==> config.mk <==
export PLATFORM = asap7
export DESIGN_NAME = instr_prefetch_queue
export DESIGN_NICKNAME = d
export VERILOG_FILES = /design/src/rtl/proc_pkg.sv /design/src/rtl/iq_storage.sv /design/src/rtl/instr_prefetch_queue.sv
export SDC_FILE = /design/constraint.sdc
export NUM_CORES = 1
export LEC_CHECK = 0
export ABC_AREA = 1
export BUFFER_PORTS_ARGS = -buffer_cell BUFx2_ASAP7_75t_R
export CELL_PAD_IN_SITES_DETAIL_PLACEMENT = 0
export CELL_PAD_IN_SITES_GLOBAL_PLACEMENT = 1
export CORE_MARGIN = 1.5
export CORE_UTILIZATION = 47
export CORNER = BC
export CTS_CLUSTER_DIAMETER = 30
export DETAILED_ROUTE_END_ITERATION = 10
export HOLD_SLACK_MARGIN = 6.0
export PLACE_DENSITY = 0.91
export SYNTH_ARGS = -nofsm -noshare
export SYNTH_HDL_FRONTEND = slang
export SYNTH_SLANG_ARGS = --single-unit
==> constraint.sdc <==
# times in ps, capacitances in fF
create_clock -name clk -period 290 [get_ports clk]
set_input_delay 29 -clock clk [delete_from_list [all_inputs] [get_ports clk]]
set_output_delay 29 -clock clk [all_outputs]
set_load 1 [all_outputs]
==> src/rtl/proc_pkg.sv <==
// Shared processor front-end types: default instruction/PC widths and the
// queue entry layout.
package proc_pkg;

  localparam int INSTR_W = 16;
  localparam int PC_W    = 16;

  typedef struct packed {
    logic [INSTR_W-1:0] instr;
    logic [PC_W-1:0]    pc;
  } iq_entry_t;

endpackage

==> src/rtl/iq_storage.sv <==
// Instruction queue storage: DEPTH x W array, one synchronous write port and
// one asynchronous read port. Contents are intentionally not reset.
module iq_storage #(
  parameter int DEPTH = 4,
  parameter int W     = 32
) (
  input  logic                     clk,
  input  logic                     we,
  input  logic [$clog2(DEPTH)-1:0] waddr,
  input  logic [W-1:0]             wdata,
  input  logic [$clog2(DEPTH)-1:0] raddr,
  output logic [W-1:0]             rdata
);

  logic [W-1:0] mem [DEPTH];

  always_ff @(posedge clk) begin
    if (we) mem[waddr] <= wdata;
  end

  assign rdata = mem[raddr];

endmodule

==> src/rtl/instr_prefetch_queue.sv <==
// Instruction prefetch queue between fetch and decode, with flush on branch.
// Define IQ_BYPASS_EN to forward fetch straight to decode when the queue is empty.
module instr_prefetch_queue
  import proc_pkg::*;
#(
  parameter int IW    = INSTR_W,
  parameter int DEPTH = 4,
  parameter int AW    = PC_W
) (
  input  logic                   clk,
  input  logic                   rst_n,
  input  logic                   flush,
  input  logic                   in_valid,
  input  logic [IW-1:0]          in_instr,
  input  logic [AW-1:0]          in_pc,
  output logic                   in_ready,
  output logic                   out_valid,
  output logic [IW-1:0]          out_instr,
  output logic [AW-1:0]          out_pc,
  input  logic                   out_ready,
  output logic [$clog2(DEPTH):0] count
);

  localparam int PW = $clog2(DEPTH);
  localparam int CW = PW + 1;

  logic [PW-1:0]    wr_ptr, rd_ptr;
  logic [IW+AW-1:0] rd_data;
  logic             stored_valid;
  logic             push, pop, do_push, do_pop, bypass_take;

  assign stored_valid = (count != '0);

`ifdef IQ_BYPASS_EN
  logic bypass_active;
  assign bypass_active = (count == '0) && in_valid && !flush;
  assign out_valid     = stored_valid || bypass_active;
  assign out_instr     = stored_valid  ? rd_data[IW+AW-1:AW] :
                         bypass_active ? in_instr : '0;
  assign out_pc        = stored_valid  ? rd_data[AW-1:0] :
                         bypass_active ? in_pc : '0;
  assign bypass_take   = bypass_active && out_ready;
`else
  assign out_valid   = stored_valid;
  assign out_instr   = stored_valid ? rd_data[IW+AW-1:AW] : '0;
  assign out_pc      = stored_valid ? rd_data[AW-1:0] : '0;
  assign bypass_take = 1'b0;
`endif

  assign in_ready = (count < CW'(DEPTH)) || (out_ready && out_valid);
  assign push     = in_valid && in_ready;
  assign pop      = out_valid && out_ready;
  // A forwarded-and-consumed entry is a push and pop that cancel: never stored.
  assign do_push  = push && !bypass_take && !flush;
  assign do_pop   = pop && !bypass_take;

  always_ff @(posedge clk or negedge rst_n) begin
    if (!rst_n) begin
      wr_ptr <= '0;
      rd_ptr <= '0;
      count  <= '0;
    end else if (flush) begin
      wr_ptr <= '0;
      rd_ptr <= '0;
      count  <= '0;
    end else begin
      if (do_push) wr_ptr <= wr_ptr + PW'(1);
      if (do_pop)  rd_ptr <= rd_ptr + PW'(1);
      case ({do_push, do_pop})
        2'b10:   count <= count + CW'(1);
        2'b01:   count <= count - CW'(1);
        default: count <= count;
      endcase
    end
  end

  iq_storage #(
    .DEPTH (DEPTH),
    .W     (IW + AW)
  ) u_storage (
    .clk   (clk),
    .we    (do_push),
    .waddr (wr_ptr),
    .wdata ({in_instr, in_pc}),
    .raddr (rd_ptr),
    .rdata (rd_data)
  );

endmodule

==> results.md, run 1 <==
- Max Freq: 3.55 GHz
- Drt total wl: 1910 µm
- Critical R2R Launch: count[2]$_DFFE_PN0P_
- Minimum clock period: 282 ps
- Longest Clk Path Bufs: 2
- Sequential Area: 40.0 µm²
- Antenna diode count: 0
- Detail Route Antenna Nets: 0
- Final Skew: 3.90 ps
- Number of nets in the layout: 921
- Routability cong.: 0.532
- Fin cells: 998
- R2R cell count: 9
- Worst ir drop on vdd: 6.84 mV
- Die Span Y: 17.2 µm
- First-pass GRT wire length: 3060 µm
- Crit path arrival time: 253 ps
- Die W: 17.2 µm
- Port bufs: 73
- Synth Area per Inst: 0.129 µm²
- Area grow syn2layout: 18.0%
- Multi-input gate area in the final layout: 45.1 µm²
- Row Count: 51
- Post-CTS setup buffers: 0
- Startpoint Class: flip-flop
- Ratio of cells with drive above 1 in the final layout: 32.7%
- Core box area: 194 µm²
- Status: complete, no violations
- Routed M4 length: 163 µm
- Leak pwr: 63.6 nW
- RSZ-0062 raised after global routing: no
- First-pass iteration count of the detailed router: 4
- Register area share after synthesis: 42.5%
- Wl on M2: 746 µm
- TritonCTS Buffers: 17
- WP data required: 261 ps
- Iter 0 DRT Violations: 101
- Ports: 74
- Largest family of logic cells by synthesized area: compound AO/OA/AOI/OAI gates
- Most frequent cells in the layout: BUFx2, AO21x1, DFFHQNx1, NAND2x1, INVx1
- Full die area: 294 µm²
- HPWL after DPL: 1200 µm
- Distinct cell type count of the synthesized netlist: 28
- Gr usage total: 7.84%
- Clk sink count: 135
- DR DRC count: 0
- Routed vias: 6812
- XOR/XNOR Fraction of Synth Area: 0.341%
- Worst-skew pair later-pin latency: 62 ps
- Adder-cell share of the synthesized area: 0.217%
- Commonest non-fill, non-tap cell in the layout: BUFx2
- Crit share post-route: 97.1%
- Total of max-cap violations: 0
- Final Power: 0.00347 W
- TritonCTS clock tree: done
- Grt ovf: 0
- Clk pin slew, worst setup/hold paths: 11 ps
- Hold Crit Endpoint: u_storage.mem[2][19]$_DFFE_PP_
- Final Max Tran Viols: 0
- Simple-gate area share of the yosys netlist: 12.3%
- Final Hold Fails: 0
- HP Start: in_instr[3]
- Flops & latches, synth: 135
- FILL cells: 977
- CP Capture Type: output pin
- Syn Inst Count: 732
- Crit path kind: reg -> out
- Worst Path Max Fanout: 32
- Setup tns final: 0 ps
- HP Class: in -> reg
- Routed wl M3: 943 µm
- H-tree levels: 4
- Post-Syn Area: 94.1 µm²
- Complex-gate fraction of the synthesized area: 35.1%
- Worst slew pin tran: 132 ps
- Vias in the first global route: 6534
- Clk root buf: BUFx4
- Initial core utilization: 48.5%
- DR WL/cell: 1.91 µm
- Cell total after placement: 874
- Synth warn: 1
- DR vias/cell: 6.83
- Final setup viols: 0
- Reg2reg end: count[2]$_DFFE_PN0P_
- Worst hold stages: 4
- R2r setup slk: 62 ps
- Largest net degree at the start of global routing: 66
- Relative slew slack: 58.9%
- Power per Cell Area: 31300 nW/µm²
[how the worst max path moves through the flow]
stage / start / end / cells past startpoint
3_5_place_dp: count[2]$_DFFE_PN0P_ / count[2]$_DFFE_PN0P_ / 9
3_3_place_gp: count[2]$_DFFE_PN0P_ / count[2]$_DFFE_PN0P_ / 9
2_1_floorplan: count[2]$_DFFE_PN0P_ / count[2]$_DFFE_PN0P_ / 9
5_1_grt: count[1]$_DFFE_PN0P_ / out_instr[15] / 7
4_1_cts: count[1]$_DFFE_PN0P_ / out_instr[5] / 7
6_report: count[1]$_DFFE_PN0P_ / out_instr[5] / 7
[stage by stage]
| step | util (%) | setup WS [ps] | instance area (µm²) | hold slack (ps) |
|---|---|---|---|---|
| 2_1_floorplan | - | 72.8 | 94.4 | 12.1 |
| 3_3_place_gp | 51.0 | 67.9 | 99.0 | 34.1 |
| 3_5_place_dp | 51.0 | 62.8 | 99.0 | 34.2 |
| 4_1_cts | 56.5 | 4.57 | 110 | 6.01 |
| 5_1_grt | 57.2 | 0.829 | 111 | 6.08 |
| 6_report | 57.2 | 8.29 | 111 | 7.87 |
[what timing repair did]
item                                   CTS  global route
endpoints found under the hold margin  140            36
setup endpoints to repair                1            22
hold buffers                            74            18
resized for setup                        1             1
[Yosys cell counts]
cell | n | area share (%)
AO21x1 | 162 | 15
DFFHQNx1 | 128 | 40
NAND2x1 | 106 | 9.9
INVx1 | 79 | 3.7
OAI21x1 | 70 | 8.7
OA21x2 | 64 | 6.9
AOI21x1 | 33 | 4.1
BUFx2 | 25 | 1.9
BUFx3 | 14 | 1.3
BUFx6f | 11 | 1.7
DFFASRHQNx1 | 7 | 2.8
NOR2x1 | 7 | 0.65
NAND2x2 | 4 | 0.62
NOR2x2 | 4 | 0.62
BUFx4f | 3 | 0.37
INVx2 | 2 | 0.12
XOR2x2 | 2 | 0.34
AND3x1 | 1 | 0.093
AOI211x1 | 1 | 0.19
BUFx12f | 1 | 0.28
FAx1 | 1 | 0.22
INVx3 | 1 | 0.077
INVx4 | 1 | 0.093
NAND3x1 | 1 | 0.17
NOR3x1 | 1 | 0.17
OA211x2 | 1 | 0.12
OR4x1 | 1 | 0.11
TIEHIx1 | 1 | 0.046
[layer usage]
layer | global-route usage, % | share of wire [%] | vias to the layer above
M7 | 0 | 0 | -
M6 | 0 | 0 | 0
M5 | 2.16 | 2.9 | 0
M4 | 2.59 | 8.5 | 58
M3 | 15.8 | 49 | 347
M2 | 17.6 | 39 | 3707
M1 | - | - | 2700
[cells by family after synthesis]
group,Yosys count
simple gates,125
xor+xnor,2
flops,135
compound gates,331
fa+ha+maj,1
buf+inv,137
other cells,1
[power breakdown]
group	internal [W]	leakage (nW)	switching [W]
combinational	0.000704	38.9	0.000675
sequential	0.00117	19.9	0.000173
clock	0.000464	4.76	0.000285
[flip-flops by register name (all words and copies together), names as in the netlist]
register,cells
rd_ptr,2
u_storage.mem,128
count,3
wr_ptr,2
[worst max-delay path, stage by stage, from the launching register on]
cell and delay [ps]:
DFFASRHQNx1 50, NAND2x1 20, INVx1 10, NAND2x1 11, INVx1 9, BUFx4f 35, AOI21x1 22, BUFx2 18
[layout make-up]
type                       count  share of cell area [%]
multi-input combinational    459                    40.6
sequential                   135                    36.0
timing repair buffer         180                    12.3
clock buffer                  27                    4.39
inverter                      83                    3.38
tap                          102                    2.68
clock inverter                 5                   0.328
tie                            7                   0.276
(Power assumes the default switching activity.)
==> run 2: changes to the inputs <==
--- a/config.mk
+++ b/config.mk
@@ -6,16 +6,16 @@
 export NUM_CORES = 1
 export LEC_CHECK = 0
 export ABC_AREA = 1
-export BUFFER_PORTS_ARGS = -buffer_cell BUFx2_ASAP7_75t_R
 export CELL_PAD_IN_SITES_DETAIL_PLACEMENT = 0
 export CELL_PAD_IN_SITES_GLOBAL_PLACEMENT = 1
 export CORE_MARGIN = 1.5
-export CORE_UTILIZATION = 47
+export CORE_UTILIZATION = 54
 export CORNER = BC
 export CTS_CLUSTER_DIAMETER = 30
 export DETAILED_ROUTE_END_ITERATION = 10
+export DONT_BUFFER_PORTS = 1
 export HOLD_SLACK_MARGIN = 6.0
-export PLACE_DENSITY = 0.91
+export PLACE_DENSITY = 0.95
 export SYNTH_ARGS = -nofsm -noshare
 export SYNTH_HDL_FRONTEND = slang
 export SYNTH_SLANG_ARGS = --single-unit
==> constraint.sdc (replaced) <==
# times in ps, capacitances in fF
create_clock -name clk -period 360 [get_ports clk]
set_input_delay 36 -clock clk [delete_from_list [all_inputs] [get_ports clk]]
set_output_delay 36 -clock clk [all_outputs]
set_load 1 [all_outputs]
==> results.md, run 2 (synthesis results as in run 1) <==
- Status: complete, no violations
- Worst hold stages: 5
- Number of nets in the layout: 895
- Sequential Area: 40.0 µm²
- Post-Place Worst Slack: 94.4 ps
- Core box area: 171 µm²
- HPWL after DPL: 1100 µm
- Post-DP Area: 92.7 µm²
- Max reg flops: 128
- Crit share post-route: 80.6%
- FILL cells: 848
- Ratio of cells with drive above 1 in the final layout: 30.6%
- Clk root buf: BUFx4
- Final Max Tran Viols: 0
- DR vias/cell: 6.87
- Final setup viols: 0
- Initial core utilization: 55.1%
- Final Hold Fails: 0
- Post-CTS setup buffers: 0
- Clk sink count: 135
- RSZ-0062 raised after global routing: no
- Wl on M2: 687 µm
- Total of max-cap violations: 0
- Row Count: 48
- Port bufs: 0
- Antenna diode count: 0
- TritonCTS Buffers: 17
- Ports: 74
- Setup tns final: 0 ps
- Clk pin slew, worst setup/hold paths: 12 ps
- WP data required: 324 ps
- Longest Clk Path Bufs: 2
- Register bank with the most flops: u_storage.mem
- Minimum clock period: 290 ps
- Routed M4 length: 158 µm
- HP Class: in -> reg
- DR DRC count: 0
- Worst slew pin tran: 184 ps
- Commonest non-fill, non-tap cell in the layout: AO21x1
- CP Capture Type: output pin
- Fin cells: 966
- Crit path arrival time: 254 ps
- R2R cell count: 7
- Grt ovf: 0
- Leak pwr: 62.1 nW
- DR WL/cell: 1.91 µm
- Area grow syn2layout: 15.5%
- Critical R2R Launch: count[2]$_DFFE_PN0P_
- HP Start: in_pc[10]
- R2r setup slk: 74 ps
- Worst-skew pair later-pin latency: 61 ps
- Post-route cell area: 109 µm²
- Crit path kind: reg -> out
- Post-CTS Hold Fix Bufs: 147
- Largest registers in the final layout: u_storage.mem (128), count (3)
- Final worst-path setup slack: 70.0 ps
- Routability cong.: 0.534
- Startpoint Class: flip-flop
- Cell total after placement: 787
- Final Skew: 3.38 ps
- Die W: 16.2 µm
- Worst ir drop on vdd: 6.25 mV
- Die Span Y: 16.2 µm
- Reg2reg end: u_storage.mem[0][21]$_DFFE_PP_
- Cts repair resizes: 0
- Full die area: 262 µm²
- Detail Route Antenna Nets: 0
- Worst Path Max Fanout: 32
- First-pass GRT wire length: 3060 µm
- Hold Crit Endpoint: u_storage.mem[0][10]$_DFFE_PP_
- Vias in the first global route: 6573
- Most frequent cells in the layout: AO21x1, BUFx2, DFFHQNx1, NAND2x1, INVx1
- Gr usage total: 8.83%
- TritonCTS clock tree: done
- Iter 0 DRT Violations: 72
- Relative slew slack: 42.5%
- Power per Cell Area: 25300 nW/µm²
- Multi-input gate area in the final layout: 45.1 µm²
- Largest net degree at the start of global routing: 66
- H-tree levels: 4
- Final Util: 63.7%
- Drt total wl: 1850 µm
- Max Freq: 3.45 GHz
- Routed wl M3: 948 µm
- First-pass iteration count of the detailed router: 4
- Routed vias: 6632
-- run 2: area by class of cell --
type / count / area share (%)
multi-input cells: 459 / 41.5
flip-flops and latches: 135 / 36.8
repair buffers: 154 / 10.6
clock buffers: 27 / 4.52
inverters: 83 / 3.45
well taps: 96 / 2.57
clock inverters: 5 / 0.335
tie cells: 7 / 0.282
-- run 2: worst max-delay path by stage --
stage	slack (ps)	from	to
global placement	100	count[2]$_DFFE_PN0P_	u_storage.mem[0][28]$_DFFE_PP_
global route	60	rd_ptr[0]$_DFFE_PN0P_	out_pc[12]
finish	70	count[1]$_DFFE_PN0P_	out_pc[14]
detailed placement	94	count[2]$_DFFE_PN0P_	u_storage.mem[0][30]$_DFFE_PP_
floorplan	143	count[2]$_DFFE_PN0P_	count[2]$_DFFE_PN0P_
CTS	74	count[1]$_DFFE_PN0P_	out_pc[12]
-- run 2: metal layers --
layer	part of all wire, %	vias to the layer above	track usage (%)
M1	-	2648	-
M7	0	-	0
M2	37	3586	18.7
M5	2.7	0	2.20
M6	0	0	0
M4	8.6	61	3.07
M3	51	337	18.8
-- run 2: worst max-delay path, cell delays in order, from the launching register on --
cell and delay [ps]:
DFFASRHQNx1 50, NAND2x1 21, INVx1 11, NAND2x1 13, INVx1 8, BUFx3 45
AOI21x1 25
-- run 2: stage by stage --
stage	hold WS (ps)	power, W
floorplan	19.1	0.00199
global route	7.70	0.00284
CTS	10.4	0.00276
finish	11.5	0.00275
global placement	19.3	0.00205
detailed placement	19.3	0.00207
-- run 2: report_power, final --
part | internal, W | total [W] | switching (W)
registers | 0.000945 | 0.00108 | 0.000140
clock network | 0.000377 | 0.000603 | 0.000226
logic | 0.000530 | 0.00106 | 0.000534
==> run 3: changes to the inputs <==
--- a/config.mk
+++ b/config.mk
@@ -9,13 +9,13 @@
 export CELL_PAD_IN_SITES_DETAIL_PLACEMENT = 0
 export CELL_PAD_IN_SITES_GLOBAL_PLACEMENT = 1
 export CORE_MARGIN = 1.5
-export CORE_UTILIZATION = 54
+export CORE_UTILIZATION = 45
 export CORNER = BC
 export CTS_CLUSTER_DIAMETER = 30
 export DETAILED_ROUTE_END_ITERATION = 10
 export DONT_BUFFER_PORTS = 1
 export HOLD_SLACK_MARGIN = 6.0
-export PLACE_DENSITY = 0.95
+export PLACE_DENSITY = 0.87
 export SYNTH_ARGS = -nofsm -noshare
 export SYNTH_HDL_FRONTEND = slang
 export SYNTH_SLANG_ARGS = --single-unit
==> constraint.sdc (replaced) <==
# times in ps, capacitances in fF
create_clock -name clk -period 240 [get_ports clk]
set_input_delay 24 -clock clk [delete_from_list [all_inputs] [get_ports clk]]
set_output_delay 24 -clock clk [all_outputs]
set_load 1 [all_outputs]
==> results.md, run 3 (synthesis results as in run 1) <==
- Status: complete, no violations
- Max Freq: 4.34 GHz
- Worst slew pin tran: 101 ps
- Clk pin slew, worst setup/hold paths: 13 ps
- Leak pwr: 69.8 nW
- H-tree levels: 4
- Most frequent CP cell: NAND2x1
- Global route hottest layer: M2
- TritonCTS Buffers: 17
- Total of max-cap violations: 0
- Iter 0 DRT Violations: 115
- Row Count: 53
- Max reg flops: 128
- Ratio of cells with drive above 1 in the final layout: 37.3%
- Relative slew slack: 68.4%
- HPWL after DPL: 1230 µm
- Worst-skew pair later-pin latency: 62 ps
- Gr usage total: 8.04%
- Final Max Tran Viols: 0
- Longest Clk Path Bufs: 2
- Die W: 17.5 µm
- Fin cells: 1066
- Global routing usage on M4: 2.99%
- CP Capture Type: output pin
- Worst Path Max Fanout: 13
- First-pass GRT wire length: 3190 µm
- Vias in the first global route: 6672
- Final Hold Fails: 0
- Buf/Inv on CP: 3
- Area grow syn2layout: 25.0%
- FILL cells: 1003
- Final setup viols: 0
- Register bank with the most flops: u_storage.mem
- Detail Route Antenna Nets: 0
- Startpoint Class: flip-flop
- GR M2 Demand/Resource: 17.0%
- Minimum clock period: 230 ps
- Clk root buf: BUFx4
- Port bufs: 0
- DR vias/cell: 6.62
- Wl on M2: 753 µm
- Routed M4 length: 186 µm
- CP cell instances: NAND2x1, INVx1, NAND2x1, INVx2, BUFx5, AOI21x1
- Full die area: 305 µm²
- Routed wl M3: 1050 µm
- Antenna diode count: 0
- Drt total wl: 2040 µm
- HP Class: in -> reg
- Largest registers in the final layout: u_storage.mem (128), count (3)
- Crit share post-route: 95.9%
- M3 Track Usage GR: 16.8%
- Cell total after placement: 811
- Crit path arrival time: 206 ps
- Commonest non-fill, non-tap cell in the layout: BUFx2
- Die Span Y: 17.5 µm
- Most frequent cells in the layout: BUFx2, AO21x1, DFFHQNx1, NAND2x1, INVx1
- First-pass iteration count of the detailed router: 4
- Core box area: 206 µm²
- DR DRC count: 0
- Multi-input gate area in the final layout: 45.1 µm²
- CP max stage cell: DFFASRHQNx1
- Initial core utilization: 45.6%
- Ports: 74
- Worst ir drop on vdd: 9.16 mV
- Power per Cell Area: 37400 nW/µm²
- Routability cong.: 0.536
- Number of nets in the layout: 985
- Final Skew: 3.65 ps
- Final Power: 0.00440 W
- DR WL/cell: 1.92 µm
- TritonCTS clock tree: done
- Clk sink count: 135
- Grt ovf: 0
- WP data required: 216 ps
- Largest net degree at the start of global routing: 66
- CP top delay family: buffers and inverters
- Max stage delay on crit path: 45 ps
- Routed vias: 7061
- Crit path kind: reg -> out
- Sequential Area: 40.0 µm²
-- run 3: cell count changes in the layout (fill, tap and decap cells not counted), moves of 2 or more --
cell / previous run / this run
BUFx4f: 4 / 0
BUFx12f: 0 / 2
BUFx3: 4 / 16
INVx6: 0 / 5
BUFx2: 149 / 215
INVx5: 1 / 3
BUFx6f: 3 / 6
BUFx12: 4 / 1
INVx1: 79 / 77
BUFx24: 0 / 3
-- run 3: timing repair --
item	CTS	global route
endpoints found under the hold margin	142	43
setup buffers	2	4
pin swaps	0	1
resized for setup	15	4
hold buffers	170	45
endpoints found under the setup margin	32	32
gates cloned	1	1
-- run 3: path summary, 6_finish.rpt --
path | start | endpoint | slack (ps) | cells after the start
worst max-delay path | count[1]$_DFFE_PN0P_ | out_pc[2] | 10 | 6
worst min-delay path | in_valid | count[2]$_DFFE_PN0P_ | 11 | 5
worst max register to register | count[2]$_DFFE_PN0P_ | count[2]$_DFFE_PN0P_ | 13 | 10
worst min register to register | u_storage.mem[0][8]$_DFFE_PP_ | u_storage.mem[0][8]$_DFFE_PP_ | 44 | 2
max in group asynchronous | rst_n | wr_ptr[1]$_DFFE_PN0P_ | 207 | 6
min in group asynchronous | rst_n | count[1]$_DFFE_PN0P_ | 15 | 6
-- run 3: metal layers --
metal  vias to the layer above  share of wire, %
M4                          65               9.1
M5                           0               2.7
M6                           0                 0
M2                        3796                37
M7                           -                 0
M1                        2828                 -
M3                         372                51
-- run 3: area by class of cell --
cell class              count  area share (%)
inverters                  83            3.22
tie cells                   7           0.260
repair inverters            1          0.0496
repair buffers            243            16.3
well taps                 106            2.63
multi-input cells         459            38.4
clock buffers              20            3.98
flip-flops and latches    135            34.0
clock inverters            12            1.24
-- run 3: report_power, final --
part	internal [W]	switching (W)	total [W]
combinational	0.000912	0.000853	0.00176
clock	0.000598	0.000413	0.00101
sequential	0.00142	0.000207	0.00162
total	0.00293	0.00147	0.00440
-- run 3: worst register-to-register path, delay by kind of cell (launching register included) --
kind	cells	stage delay (ps)
AOI/OAI and AO/OA	3	47
xor gates and xnor gates	1	32
adders and majority gates	1	19
buffers and inverters	3	38
DFF	1	53
and+or+nand+nor	2	25
-- run 3: per-stage QoR --
stage                     TNS [ps]  area [µm²]  hold slack (ps)  util, %  setup WS, ps
after CTS                    -24.0         114            -35.7     55.1         -3.37
after detailed placement         0        94.5             7.32     45.8          18.9
after floorplan                  0        94.4             7.10        -          22.8
final                            0         118             10.8     57.0          9.74
after global placement           0        94.5             7.33     45.8          24.4
after global routing         -2.96         118             7.24     57.0        -0.893
